### src/rtl/vmag_apb_pkg.sv
// Shared types and defaults for the vmag APB master.
package vmag_apb_pkg;

  typedef enum logic [1:0] {
    ST_IDLE   = 2'd0,
    ST_SETUP  = 2'd1,
    ST_ACCESS = 2'd2,
    ST_RESP   = 2'd3
  } state_t;

  localparam int DEFAULT_TIMEOUT_CYCLES = 16;

endpackage

### src/rtl/vmag_apb_master.sv
// Single-outstanding command-to-APB bridge: a command is turned into one
// SETUP + ACCESS transfer, and the outcome is held as a response until it is
// taken. Slaves that never raise pready are cut off after TIMEOUT_CYCLES.
module vmag_apb_master
  import vmag_apb_pkg::*;
#(
  parameter int APB_ADDR_WIDTH = 12,
  parameter int TIMEOUT_CYCLES = DEFAULT_TIMEOUT_CYCLES
) (
  input  logic                      clk,
  input  logic                      rst,
  input  logic                      cmd_valid_i,
  output logic                      cmd_ready_o,
  input  logic [APB_ADDR_WIDTH-1:0] cmd_addr_i,
  input  logic                      cmd_write_i,
  input  logic [31:0]               cmd_wdata_i,
  output logic                      rsp_valid_o,
  input  logic                      rsp_ready_i,
  output logic [31:0]               rsp_rdata_o,
  output logic                      rsp_slverr_o,
  output logic                      rsp_timeout_o,
  output logic                      psel_o,
  output logic                      penable_o,
  output logic                      pwrite_o,
  output logic [APB_ADDR_WIDTH-1:0] paddr_o,
  output logic [31:0]               pwdata_o,
  input  logic [31:0]               prdata_i,
  input  logic                      pready_i,
  input  logic                      pslverr_i,
  output logic [15:0]               err_count_o
);

  // Index of the last permitted wait cycle; the counter starts at 0.
  localparam logic [7:0] WAIT_LIMIT = 8'(TIMEOUT_CYCLES - 1);

  state_t                    state_q, state_d;
  logic                      cmd_ready_q;
  logic [7:0]                wait_cnt_q;
  logic [APB_ADDR_WIDTH-1:0] paddr_q;
  logic [31:0]               pwdata_q;
  logic                      pwrite_q;
  logic [31:0]               rsp_rdata_q;
  logic                      rsp_slverr_q;
  logic                      rsp_timeout_q;
  logic [15:0]               err_count_q;

  logic cmd_fire;
  logic access_done;
  logic access_timeout;

  assign cmd_fire       = cmd_valid_i && cmd_ready_q;
  // pready wins over the limit, so a slave answering on the last allowed
  // cycle completes normally.
  assign access_done    = (state_q == ST_ACCESS) && pready_i;
  assign access_timeout = (state_q == ST_ACCESS) && !pready_i &&
                          (wait_cnt_q == WAIT_LIMIT);

  // Next-state and APB/response strobes decoded from the current state.
  always_comb begin
    // NOTE: every output of this block gets a default first so no path can
    // leave one unassigned and infer a latch.
    state_d     = state_q;
    psel_o      = 1'b0;
    penable_o   = 1'b0;
    rsp_valid_o = 1'b0;
    case (state_q)
      ST_IDLE: begin
        if (cmd_fire) state_d = ST_SETUP;
      end
      ST_SETUP: begin
        psel_o  = 1'b1;
        state_d = ST_ACCESS;
      end
      ST_ACCESS: begin
        psel_o    = 1'b1;
        penable_o = 1'b1;
        if (access_done || access_timeout) state_d = ST_RESP;
      end
      ST_RESP: begin
        rsp_valid_o = 1'b1;
        if (rsp_ready_i) state_d = ST_IDLE;
      end
      default: state_d = ST_IDLE;
    endcase
  end

  // State register plus a registered ready so it stays low during reset and
  // rises on the first edge afterwards.
  always_ff @(posedge clk or posedge rst) begin
    // NOTE: sequential state uses non-blocking assignments so every register
    // samples the pre-edge values regardless of statement order.
    if (rst) begin
      state_q     <= ST_IDLE;
      cmd_ready_q <= 1'b0;
    end else begin
      state_q     <= state_d;
      cmd_ready_q <= (state_d == ST_IDLE);
    end
  end

  // Capture the command payload; it drives the APB bus until the next command.
  always_ff @(posedge clk or posedge rst) begin
    if (rst) begin
      paddr_q  <= '0;
      pwdata_q <= '0;
      pwrite_q <= 1'b0;
    end else if (cmd_fire) begin
      paddr_q  <= cmd_addr_i;
      pwdata_q <= cmd_wdata_i;
      pwrite_q <= cmd_write_i;
    end
  end

  // Count ACCESS cycles spent waiting on pready; cleared during SETUP.
  always_ff @(posedge clk or posedge rst) begin
    if (rst) begin
      wait_cnt_q <= '0;
    end else if (state_q == ST_SETUP) begin
      wait_cnt_q <= '0;
    end else if ((state_q == ST_ACCESS) && !pready_i) begin
      wait_cnt_q <= wait_cnt_q + 8'd1;
    end
  end

  // Latch the response payload on entry to RESP; held stable until reused.
  always_ff @(posedge clk or posedge rst) begin
    if (rst) begin
      rsp_rdata_q   <= '0;
      rsp_slverr_q  <= 1'b0;
      rsp_timeout_q <= 1'b0;
    end else if (access_done) begin
      rsp_rdata_q   <= pwrite_q ? 32'd0 : prdata_i;
      rsp_slverr_q  <= pslverr_i;
      rsp_timeout_q <= 1'b0;
    end else if (access_timeout) begin
      rsp_rdata_q   <= 32'd0;
      rsp_slverr_q  <= 1'b1;
      rsp_timeout_q <= 1'b1;
    end
  end

  // Saturating count of responses that carry an error.
  always_ff @(posedge clk or posedge rst) begin
    if (rst) begin
      err_count_q <= '0;
    end else if (((access_done && pslverr_i) || access_timeout) &&
                 (err_count_q != 16'hFFFF)) begin
      err_count_q <= err_count_q + 16'd1;
    end
  end

  assign cmd_ready_o   = cmd_ready_q;
  assign paddr_o       = paddr_q;
  assign pwdata_o      = pwdata_q;
  assign pwrite_o      = pwrite_q;
  assign rsp_rdata_o   = rsp_rdata_q;
  assign rsp_slverr_o  = rsp_slverr_q;
  assign rsp_timeout_o = rsp_timeout_q;
  assign err_count_o   = err_count_q;

endmodule

### config.mk
export PLATFORM = ihp-sg13g2
export DESIGN_NAME = vmag_apb_master
export DESIGN_NICKNAME = d
export VERILOG_FILES = /design/src/rtl/vmag_apb_pkg.sv /design/src/rtl/vmag_apb_master.sv
export SDC_FILE = /design/constraint.sdc
export NUM_CORES = 1
export LEC_CHECK = 0
export BUFFER_PORTS_ARGS = -buffer_cell sg13g2_buf_2
export CORE_ASPECT_RATIO = 0.7
export CORE_MARGIN = 20
export CORE_UTILIZATION = 35
export CTS_CLUSTER_DIAMETER = 40
export DETAILED_ROUTE_END_ITERATION = 16
export PLACE_DENSITY = 0.67
export SLEW_MARGIN = 10
export SYNTH_ARGS = -nofsm -noshare
export SYNTH_HDL_FRONTEND = slang
export SYNTH_SLANG_ARGS = --single-unit
### constraint.sdc
create_clock -name clk -period 4.1 [get_ports clk]
set_clock_uncertainty 0.05 [all_clocks]
set_input_delay 0.41 -clock clk [delete_from_list [all_inputs] [get_ports clk]]
set_output_delay 0.41 -clock clk [all_outputs]
set_load 0.01 [all_outputs]
[Word level (Yosys, flattened, before mapping)]
Cells that the tools add are included.
Word-level totals
  flip-flop bits (word level): 106
  latch bits: 0
  memory bits (writable): 0
  ROM bits: 0
  bits of input ports: 83
  output and inout bits: 99
  word-level logic and storage cells: 46
  memories kept: 0
Operators by class
  $add $sub $neg: 2
  multipliers: 0
  div/mod/pow operators: 0
  magnitude comparators: 0
  eq/ne operators: 5
  shift-type cells: 0
  multiplexer cells: 15
  bitwise operators: 0
  reductions and logical operators: 14
Operator list (count)
  $mux 32: 3
  $add 16x1->16 const B: 1
  $mux 8: 2
  $ne 16x16->1 const B: 1
  $add 8x1->8 const B: 1
  $eq 8x4->1 const B: 1
  $pmux 2 s4: 1
  $logic_and 1x1->1: 6
  $mux 1: 6
  $mux 2: 3
  $eq 2x2->1 const B: 2
  $logic_not 2->1: 2
  $reduce_bool 2->1: 2
  $eq 2x1->1 const B: 1
  $logic_or 1x1->1: 2
  $reduce_or 2->1: 1
  $logic_not 1->1: 1

[Logic depth before layout (Yosys ltp)]
Gate-level depths: netlist of the first run.
  depth after elaboration: 7
  depth in mapped cells: 7

[Worst setup path after synthesis of the first run]
OpenSTA, ideal clock, no wires.
  kind: input-to-reg
  start point: in pready_i
  end point: reg wait_cnt_q[6]
  arrival: 1.107 ns
  data required time: 3.921 ns
  slack: 2.814 ns
  cell stages on the path: 6
  buffers on the path: 1
  cells stage by stage: buf_2 -> nand3b_1 -> nor2_1 -> nand3_1 -> mux2_1 -> o21ai_1
Between the ends
  longest elaborated chain between the ends: 3
Ends and longest elaborated chain
  start, declared: RTL line vmag_apb_master.sv:28  | input logic pready_i,
  $logic_not 1->1: RTL line vmag_apb_master.sv:120  | end else if ((state_q == ST_ACCESS) && !pready_i) begin
  $logic_and 1x1->1: RTL line vmag_apb_master.sv:120
  $reduce_bool 2->1 (no line)
  end signal, assigned: RTL line vmag_apb_master.sv:121  | wait_cnt_q <= wait_cnt_q + 8'd1;
  end, declared: RTL line vmag_apb_master.sv:38  | logic [7:0] wait_cnt_q;
No other way between the ends.
A chain may end at the register's enable or synchronous reset.

[Worst setup path after layout of the first run]
  start point: reg state_q[1]
  end point: reg rsp_rdata_q[11], in the netlist rsp_rdata_o[11]
Between the ends
  longest elaborated chain between the ends: 4
Ends and longest elaborated chain
  start, declared: RTL line vmag_apb_master.sv:36  | state_t state_q, state_d;
  start signal, assigned: RTL line vmag_apb_master.sv:96  | state_q <= state_d;
  $eq 2x2->1 *: RTL line vmag_apb_master.sv:54, vmag_apb_master.sv:55
  $logic_and 1x1->1 (2 in a row): RTL line vmag_apb_master.sv:55  | assign access_timeout = (state_q == ST_ACCESS) && !pready_i &&
  $reduce_bool 2->1 (no line)
  end signal, assigned: RTL line vmag_apb_master.sv:132  | rsp_rdata_q <= pwrite_q ? 32'd0 : prdata_i;
  end, declared: RTL line vmag_apb_master.sv:42  | logic [31:0] rsp_rdata_q;
Mark *: on every way between the ends. The rest lies on a longest branch, timed or not.

==> flow_metrics.env, run 1 <==
export IMPL_timing_fmax_mhz=621
export IMPL_dp_cells=562
export IMPL_nWellTaps=0
export IMPL_wl_metal4_microns=147
export IMPL_clkSinkCount=106
export IMPL_cts_resized=0
export IMPL_drt_pass1_iterations=4
export IMPL_viasPerCell=5.84
export IMPL_initial_core_util_pct=36.7
export IMPL_synth_comb_area_leader="multiplexers"
export IMPL_hold_slack_ns=0.218
export IMPL_slowest_stage="dfrbpq_1"
export IMPL_grt_pass1_wl_microns=27300
export IMPL_antenna_found_initial=0
export IMPL_ys_warn_count=1
export IMPL_syn_to_final_growth_pct=31.5
export IMPL_yosys_top_cells_area="dfrbpq_1, mux2_1, a22oi_1"
export IMPL_yosys_top_cells_count="dfrbpq_1, mux2_1, inv_1"
export IMPL_ir_drop_mv=18.1
export IMPL_num_rows=32
export IMPL_synth_top_flop_cell="dfrbpq_1"
export IMPL_worst_path_buf_inv=4
export IMPL_finalHoldViolations=0
export IMPL_num_vias=3418
export IMPL_core_area_sq_um=21800
export IMPL_crit_required_ns=4.23
export IMPL_clkTransAtPathRegs_ns=0.03
export IMPL_worst_slack_ns=2.49
export IMPL_outcome="finished with violations"
export IMPL_synth_cell_type_count=27
export IMPL_drc=0
export IMPL_route_metal3_wl_microns=10300
export IMPL_port_buffers=181
export IMPL_wire_per_inst_microns=31.7
export IMPL_cts_htree_levels=4
export IMPL_grt_max_degree=17
export IMPL_top_layer="Metal4"
export IMPL_worst_pin_slew_ns=0.297
export IMPL_dp_hpwl_microns=15400
export IMPL_first_iter_violations=126
export IMPL_grt_pass1_vias=3776
export IMPL_ys_ff_latch=106
export IMPL_wirelength_microns=18500
export IMPL_fin_total_pwr_mw=3.97
export IMPL_place_ws_ns=2.22
export IMPL_clk_path_buf_depth=2
export IMPL_synth_cells=362
export IMPL_drive_above_1_share_pct=34.2
export IMPL_nets=664
export IMPL_drv_fanout=1
export IMPL_cp_arrival_ns=1.74
export IMPL_cp_max_fo=8
export IMPL_hold_buffers=0
export IMPL_track_usage_pct=6.61
export IMPL_cpMostUsedCell="buf_1"
export IMPL_period_minus_slack_ns=1.61
export IMPL_critPathKind="flop to flop"
export IMPL_root_buffer="buf_8"
export IMPL_critPathLaunchType="flop"
export IMPL_fin_cells=585
export IMPL_hold_path_class="input pin to flop"
export IMPL_rsz0062_at_grt="no"
export IMPL_max_cap_viol_count=0
export IMPL_path_cells="nor2b_2 -> nand2_1 -> nor2_1 -> buf_1 -> buf_1 -> buf_1 -> a22oi_1 -> inv_1"
export IMPL_ioPinCount=182
export IMPL_cts_tree="built"
export IMPL_synth_top_cell_area_share_pct=65.0
export IMPL_gp_congestion=0.585
export IMPL_synth_compound_area_share_pct=7.53
export IMPL_clock_latency_ns=0.29
export IMPL_cts_setup_buffers=0
export IMPL_mappedNetlistArea_sq_um=7990
export IMPL_powerDensity_nw_per_um2=378
export IMPL_worstSetupEndpointType="flop"
export IMPL_failed_checks="fanout limit"
export IMPL_power_leakage_nw=786
export IMPL_numCtsBuffers=17
export IMPL_setup_viol=0
export IMPL_synthMuxAreaShare_pct=10.9
export IMPL_die_w_microns=221
export IMPL_netlist_top_cell_by_area="dfrbpq_1"
export IMPL_synth_xor_area_share_pct=2.18
export IMPL_fp_dieH_microns=166
export IMPL_yosysSeqAreaShare_pct=65.0
export IMPL_cp_top_family="buffers and inverters"
export IMPL_dieArea_sq_um=36700
export IMPL_wl_metal2_microns=8090
export IMPL_synth_simple_area_share_pct=9.29
export IMPL_relSlewSlack_pct=88.2
export IMPL_timing_setup_tns_ns=0
export IMPL_synth_most_common_cell="dfrbpq_1"
export IMPL_synth_fp_nets=445
export IMPL_synthesis_area_per_instance_sq_um=22.1
export IMPL_slowest_delay_ns=0.24
export IMPL_fin_crit_sh_pct=39.3
export IMPL_overflow=0
export IMPL_insertedDiodeCount=0
export IMPL_drtAntennaViolNets=0
export IMPL_maxSlewViolCount=0
[cell type report]
type,count,area [sq um]
multi-input combinational,197,2390
inverter,39,212
timing repair buffer,220,1930
sequential,106,5190
clock inverter,6,32.7
fill,1211,11300
clock buffer,17,749
[state kept, by name, indices dropped and copies added (netlist names), 2 cells and up]
name / count
paddr_o: 12
wait_cnt_q: 8
rsp_rdata_o: 32
err_count_o: 16
pwdata_o: 32
state_q: 2
[stage by stage]
| step | utilization (%) | instance area, sq um |
|---|---|---|
| floorplan | - | 7990 |
| global placement | 44.6 | 9720 |
| detailed placement | 44.6 | 9720 |
| CTS | 48.2 | 10500 |
| global route | 48.2 | 10500 |
| finish | 48.2 | 10500 |
[metal layers]
layer,up-vias,track usage [%]
Metal5,-,0
Metal2,1603,13.5
Metal3,30,13.0
Metal4,0,0
Metal1,1785,-
[cells by family (layout without fill, tap and decap cells)]
family | count (synthesis) | after routing
AO/OA/AOI/OAI | 59 | 59
XOR/XNOR | 12 | 12
buffers and inverters | 59 | 282
flip-flops | 106 | 106
multiplexers | 48 | 48
AND/OR/NAND/NOR | 78 | 78
[layout by cell type (no fill, tap or decap), types with 11 or more instances in the layout]
cell and count:
buf_2 181, a22oi_1 35, nand3_1 16, o21ai_1 13, mux2_1 48, dfrbpq_1 106, buf_1 39, inv_1 45
nor2_1 11, buf_16 16
[worst paths after layout]
| check | from | end | slack [ns] | depth (start not counted) |
|---|---|---|---|---|
| setup / recovery | state_q[1] | rsp_rdata_o[11] | 2.49 | 8 |
| hold / removal | rsp_ready_i | state_q[1] | 0.22 | 2 |
| setup reg to reg | state_q[1] | rsp_rdata_o[11] | 2.49 | 8 |
| hold reg to reg | rsp_timeout_o | rsp_timeout_o | 0.24 | 2 |
| max in group asynchronous | rst | rsp_rdata_o[12] | 2.57 | 7 |
| min in group asynchronous | rst | paddr_o[11] | 0.39 | 2 |
[report_power, final]
part | switching, mW | internal (mW)
registers | 0.178 | 1.99
logic | 0.460 | 0.460
clock network | 0.295 | 0.588
total | 0.933 | 3.03
Power figures use the tool's default switching activity.
==> inputs of run 2 (changes only) <==
Settings changed: ABC_AREA set to 1.
Clock period 4.1 ns to 1.5 ns, I/O delays scaled along.
==> flow_metrics.env, run 2 <==
export IMPL_drtAntennaViolNets=0
export IMPL_gp_congestion=0.488
export IMPL_critPathLaunch="err_count_o[1]"
export IMPL_syn_to_final_growth_pct=53.7
export IMPL_period_minus_slack_ns=1.57
export IMPL_drv_fanout=1
export IMPL_dp_cells=641
export IMPL_ys_ff_latch=106
export IMPL_grt_max_degree=17
export IMPL_rrSetupSlack_ns=-0.07
export IMPL_synth_cell_type_count=22
export IMPL_worstRegToRegCells=13
export IMPL_synth_top_flop_cell="dfrbpq_1"
export IMPL_num_rows=33
export IMPL_port_buffers=181
export IMPL_nWellTaps=0
export IMPL_antenna_found_initial=0
export IMPL_root_buffer="buf_8"
export IMPL_critPathLaunchType="flop"
export IMPL_core_area_sq_um=22700
export IMPL_timing_fmax_mhz=636
export IMPL_wire_per_inst_microns=28.9
export IMPL_grt_pass1_vias=4383
export IMPL_initial_core_util_pct=35.8
export IMPL_synth_fp_nets=495
export IMPL_ir_drop_mv=28.1
export IMPL_overflow=0
export IMPL_route_metal3_wl_microns=9580
export IMPL_nFillCells=1200
export IMPL_cp_arrival_ns=1.70
export IMPL_cts_tree="built"
export IMPL_viasPerCell=5.42
export IMPL_drc=0
export IMPL_dieArea_sq_um=37200
export IMPL_insertedDiodeCount=0
export IMPL_setup_viol=14
export IMPL_crit_required_ns=1.62
export IMPL_yosys_top_cells_area="dfrbpq_1, mux2_1, nand2_1"
export IMPL_num_vias=4203
export IMPL_drive_above_1_share_pct=29.4
export IMPL_wl_metal4_microns=463
export IMPL_die_w_microns=222
export IMPL_clkTransAtPathRegs_ns=0.03
export IMPL_worst_pin_slew_ns=0.257
export IMPL_netlist_top_cell_by_area="dfrbpq_1"
export IMPL_synth_top_cell_area_share_pct=63.9
export IMPL_synth_most_common_cell="dfrbpq_1"
export IMPL_cp_max_fo=5
export IMPL_relSlewSlack_pct=89.7
export IMPL_timing_rr_end="err_count_o[10]"
export IMPL_dp_hpwl_microns=15600
export IMPL_fp_dieH_microns=168
export IMPL_crit_end="err_count_o[10]"
export IMPL_grt_pass1_wl_microns=32700
export IMPL_mappedNetlistArea_sq_um=8130
export IMPL_nets=845
export IMPL_wl_metal2_microns=12400
export IMPL_final_cell_mix="buf_2, dfrbpq_1, buf_1"
export IMPL_critPathKind="flop to flop"
export IMPL_outcome="finished with violations"
export IMPL_mostFrequentLayoutCell="buf_2"
export IMPL_multi_input_area_sq_um=2500
export IMPL_cts_htree_levels=4
export IMPL_numCtsBuffers=17
export IMPL_clock_latency_ns=0.30
export IMPL_worst_r2r_startpoint="err_count_o[1]"
export IMPL_worstSetupEndpointType="flop"
export IMPL_wirelength_microns=22400
export IMPL_first_iter_violations=201
export IMPL_drt_pass1_iterations=4
export IMPL_timing_setup_tns_ns=-0.875
export IMPL_track_usage_pct=7.91
export IMPL_hold_path_class="input pin to flop"
export IMPL_power_leakage_nw=747
export IMPL_worst_slack_ns=-0.0730
export IMPL_failed_checks="fanout limit, setup timing"
export IMPL_rsz0062_at_grt="yes"
export IMPL_finalHoldViolations=0
export IMPL_max_cap_viol_count=0
export IMPL_ff_latch_area_sq_um=5200
export IMPL_ioPinCount=182
export IMPL_yosys_top_cells_count="dfrbpq_1, nand2_1, inv_1"
export IMPL_synth_cells=412
export IMPL_clkSinkCount=106
export IMPL_synthesis_area_per_instance_sq_um=19.7
export IMPL_fin_crit_sh_pct=105
export IMPL_powerDensity_nw_per_um2=902
export IMPL_maxSlewViolCount=0
export IMPL_ys_warn_count=1
export IMPL_clk_path_buf_depth=2
export IMPL_yosysSeqAreaShare_pct=63.9
export IMPL_fin_cells=775
-- run 2: changes by cell type after synthesis, sizes merged, moves of 4 or more --
| cell | before | now |
|---|---|---|
| a22oi | 35 | 0 |
| inv | 39 | 57 |
| nand2b | 5 | 1 |
| buf | 20 | 15 |
| nand3 | 16 | 36 |
| xnor2 | 10 | 5 |
| nand4 | 9 | 3 |
| and3 | 4 | 0 |
| o21ai | 13 | 41 |
| and2 | 10 | 0 |
| nor2 | 11 | 16 |
| nand2 | 7 | 61 |
-- run 2: worst min-delay path by stage --
stage                               start               to  slack (ns)  depth (start not counted)
after CTS                     rsp_ready_i       state_q[1]        0.02                          4
after global placement      wait_cnt_q[7]    wait_cnt_q[7]        0.23                          1
final                         rsp_ready_i       state_q[1]        0.03                          4
after floorplan               prdata_i[0]   rsp_rdata_o[0]        0.20                          2
after detailed placement  rsp_rdata_o[21]  rsp_rdata_o[21]        0.24                          2
after global routing          rsp_ready_i       state_q[1]        0.03                          4
-- run 2: worst max-delay path, cell delays in order (launching register included) --
cell	delay, ns
dfrbpq_2	0.19
nand2_2	0.06
nor3_2	0.11
nand4_1	0.18
nor3_2	0.13
nand4_1	0.13
buf_1	0.11
nor2_2	0.07
nand3_1	0.11
nand2_2	0.07
buf_8	0.08
buf_8	0.07
nand3_1	0.06
nand2_1	0.05
-- run 2: metrics by stage --
stage                     hold WS, ns  setup WS [ns]  instance area (sq um)  utilization (%)  power [mW]
after floorplan                 0.199         -0.173                   8140                -        7.11
after CTS                      0.0239        -0.0248                  12400             54.6        11.2
final                          0.0337        -0.0730                  12500             55.0        11.3
after global placement          0.226         0.0494                  10100             44.6        8.45
after global routing           0.0342         -0.238                  12500             55.0        11.7
after detailed placement        0.239        -0.0415                  10100             44.6        8.52
-- run 2: cell type report --
| cell class | count | share of cell area (%) |
|---|---|---|
| flip-flops and latches | 106 | 41.6 |
| repair buffers | 346 | 29.0 |
| multi-input cells | 234 | 20.0 |
| clock buffers | 26 | 6.52 |
| inverters | 57 | 2.56 |
| clock inverters | 6 | 0.261 |
-- run 2: logic make-up (layout without fill, tap and decap cells) --
group	after synthesis	count (layout)	synth area share (%)
compound gates	51	51	5.74
xor+xnor	9	9	1.61
buf+inv	72	435	5.60
flops	106	106	63.9
mux	45	45	10.0
simple gates	129	129	13.1
-- run 2: report_power, final --
group,switching [mW],internal (mW)
clock,0.847,1.68
sequential,0.415,5.42
combinational,1.45,1.46
total,2.71,8.56
-- run 2: metal layers --
metal / share of wire [%] / global-route usage (%)
Metal2: 55 / 20.0
Metal3: 43 / 12.3
Metal5: 0.022 / 0
Metal4: 2.1 / 0.141
-- run 2: what timing repair did --
action                                  CTS  global route
setup buffers                            22            10
endpoints found under the hold margin    77             0
pin swaps                                 7             7
resized for setup                         7             8
endpoints found under the setup margin   13            46
hold buffers                             77             0
==> inputs of run 3 (changes only) <==
Settings changed: PLACE_DENSITY 0.67 to 0.7.
Clock period 1.5 ns to 1.4 ns, I/O delays scaled along.
==> flow_metrics.env, run 3 (synthesis gave the netlist of run 2 again) <==
export IMPL_grt_pass1_vias=4418
export IMPL_dp_hpwl_microns=15500
export IMPL_track_usage_pct=7.77
export IMPL_drtAntennaViolNets=0
export IMPL_max_cap_viol_count=0
export IMPL_p_int_mw=9.20
export IMPL_finalHoldViolations=0
export IMPL_ir_drop_mv=11.0
export IMPL_num_vias=4085
export IMPL_p_clk_share_pct=22.3
export IMPL_viasPerCell=5.36
export IMPL_nWellTaps=0
export IMPL_dieArea_sq_um=37200
export IMPL_hold_path_class="input pin to flop"
export IMPL_drc=0
export IMPL_critPathLaunchType="flop"
export IMPL_maxSlewViolCount=0
export IMPL_period_minus_slack_ns=1.62
export IMPL_drv_fanout=1
export IMPL_worst_pin_slew_ns=0.266
export IMPL_rsz0062_at_grt="yes"
export IMPL_p_sw_share_pct=23.7
export IMPL_worst_slack_ns=-0.223
export IMPL_cp_max_fo=5
export IMPL_critPathKind="flop to flop"
export IMPL_ioPinCount=182
export IMPL_place_area_sq_um=10200
export IMPL_cp_arrival_ns=1.74
export IMPL_fin_total_pwr_mw=12.1
export IMPL_port_buffers=181
export IMPL_clkTransAtPathRegs_ns=0.03
export IMPL_fin_crit_sh_pct=116
export IMPL_core_area_sq_um=22700
export IMPL_pwr_share_seq_pct=51.8
export IMPL_cp_num_cells=12
export IMPL_die_w_microns=222
export IMPL_timing_rr_end="err_count_o[9]"
export IMPL_grt_pass1_wl_microns=32600
export IMPL_powerDensity_nw_per_um2=971
export IMPL_first_iter_violations=272
export IMPL_cts_tree="built"
export IMPL_drt_pass1_iterations=4
export IMPL_insertedDiodeCount=0
export IMPL_initial_core_util_pct=35.8
export IMPL_worstSetupEndpointType="flop"
export IMPL_failed_checks="fanout limit, setup timing"
export IMPL_path_cells="inv_1 -> nor3_2 -> nand4_1 -> buf_2 -> nor3_2 -> nand4_1 -> buf_2 -> nor3_2 -> nand3_1 -> buf_2 -> nand3_1 -> nand2_1"
export IMPL_mostFrequentLayoutCell="buf_2"
export IMPL_relSlewSlack_pct=89.4
export IMPL_worst_r2r_startpoint="err_count_o[2]"
export IMPL_rrSetupSlack_ns=-0.22
export IMPL_wire_per_inst_microns=28.3
export IMPL_combPwrFrac_pct=25.8
export IMPL_clock_latency_ns=0.29
export IMPL_setup_viol=16
export IMPL_cp_top_family="simple AND/OR/NAND/NOR gates"
export IMPL_slowest_stage="dfrbpq_2"
export IMPL_antenna_found_initial=0
export IMPL_slowest_delay_ns=0.18
export IMPL_outcome="finished with violations"
export IMPL_crit_required_ns=1.52
export IMPL_worstRegToRegCells=12
export IMPL_syn_to_final_growth_pct=52.7
export IMPL_hold_depth=4
export IMPL_power_switching_mw=2.85
export IMPL_gp_congestion=0.583
export IMPL_nets=832
export IMPL_num_rows=33
export IMPL_critPathLaunch="err_count_o[2]"
export IMPL_numCtsBuffers=17
export IMPL_clkSinkCount=106
export IMPL_cts_htree_levels=4
export IMPL_overflow=0
export IMPL_final_cell_mix="buf_2, dfrbpq_1, dlygate4sd3_1"
export IMPL_crit_end="err_count_o[9]"
export IMPL_drive_above_1_share_pct=30.6
export IMPL_timing_fmax_mhz=616
export IMPL_worst_path_buf_inv=4
export IMPL_clk_path_buf_depth=2
export IMPL_wirelength_microns=21600
export IMPL_fp_dieH_microns=168
export IMPL_grt_max_degree=17
export IMPL_root_buffer="buf_8"
export IMPL_power_leakage_nw=758
export IMPL_fin_area_sq_um=12400
## run 3: cell types whose count changed in the layout (fill, tap and decap cells not counted), moves of 2 or more
cell    previous run  this run
buf_1             85        62
buf_2            187       193
buf_4              3         8
nor2_1            14        16
nor2_2             2         0
## run 3: metal layers
metal,vias to the layer above,GRT usage (%),wire length (microns)
Metal5,-,0,0
Metal1,2119,-,-
Metal4,0,0.282,555
Metal3,93,12.1,9380
Metal2,1873,19.4,11600
## run 3: final cells by class
type                    count  area [sq um]
fillers                  1177         10300
flip-flops and latches    106          5200
repair buffers            333          3560
multi-input cells         234          2490
clock buffers              26           815
inverters                  57           319
clock inverters             6          32.7
## run 3: worst reg2reg max path, delay by kind of cell (launching register included)
family / cells / stage delay (ns)
DFF: 1 / 0.18
buffers and inverters: 4 / 0.43
and+or+nand+nor: 8 / 0.84
## run 3: timing repair
| item | in CTS | in global routing |
|---|---|---|
| gates resized for setup | 8 | 5 |
| pin swaps | 5 | 3 |
| setup buffers | 7 | 3 |
| endpoints found under the setup margin | 28 | 50 |
| hold buffers | 77 | 0 |
| hold endpoints to repair | 77 | 0 |
## run 3: stage by stage
| stage | TNS, ns | cells | hold WS, ns | setup WS (ns) | util [%] |
|---|---|---|---|---|---|
| after detailed placement | -3.38 | 646 | 0.237 | -0.252 | 45.0 |
| after global placement | -0.190 | 646 | 0.227 | -0.0278 | 45.0 |
| after global routing | -5.75 | 762 | 0.0221 | -0.399 | 54.7 |
| final | -2.86 | 762 | 0.0202 | -0.223 | 54.7 |
| after floorplan | -3.66 | 412 | 0.189 | -0.273 | - |
| after CTS | -2.24 | 759 | 0.00716 | -0.186 | 54.5 |
## run 3: how the worst min path moves through the flow
stage	start	end	slack, ns
finish	rsp_ready_i	state_q[1]	0.02
floorplan	prdata_i[0]	rsp_rdata_o[0]	0.19
global route	rsp_ready_i	state_q[1]	0.02
detailed placement	wait_cnt_q[7]	wait_cnt_q[7]	0.24
CTS	rsp_ready_i	state_q[1]	0.007
global placement	wait_cnt_q[7]	wait_cnt_q[7]	0.23
## run 3: power groups by stage
stage / combinational (mW) / sequential, mW / clock [mW]
final: 3.11 / 6.25 / 2.69
after detailed placement: 2.93 / 6.26 / 0
after global placement: 2.85 / 6.24 / 0
after CTS: 3.08 / 6.25 / 2.74
after global routing: 3.39 / 6.35 / 2.83
after floorplan: 1.18 / 6.44 / 0
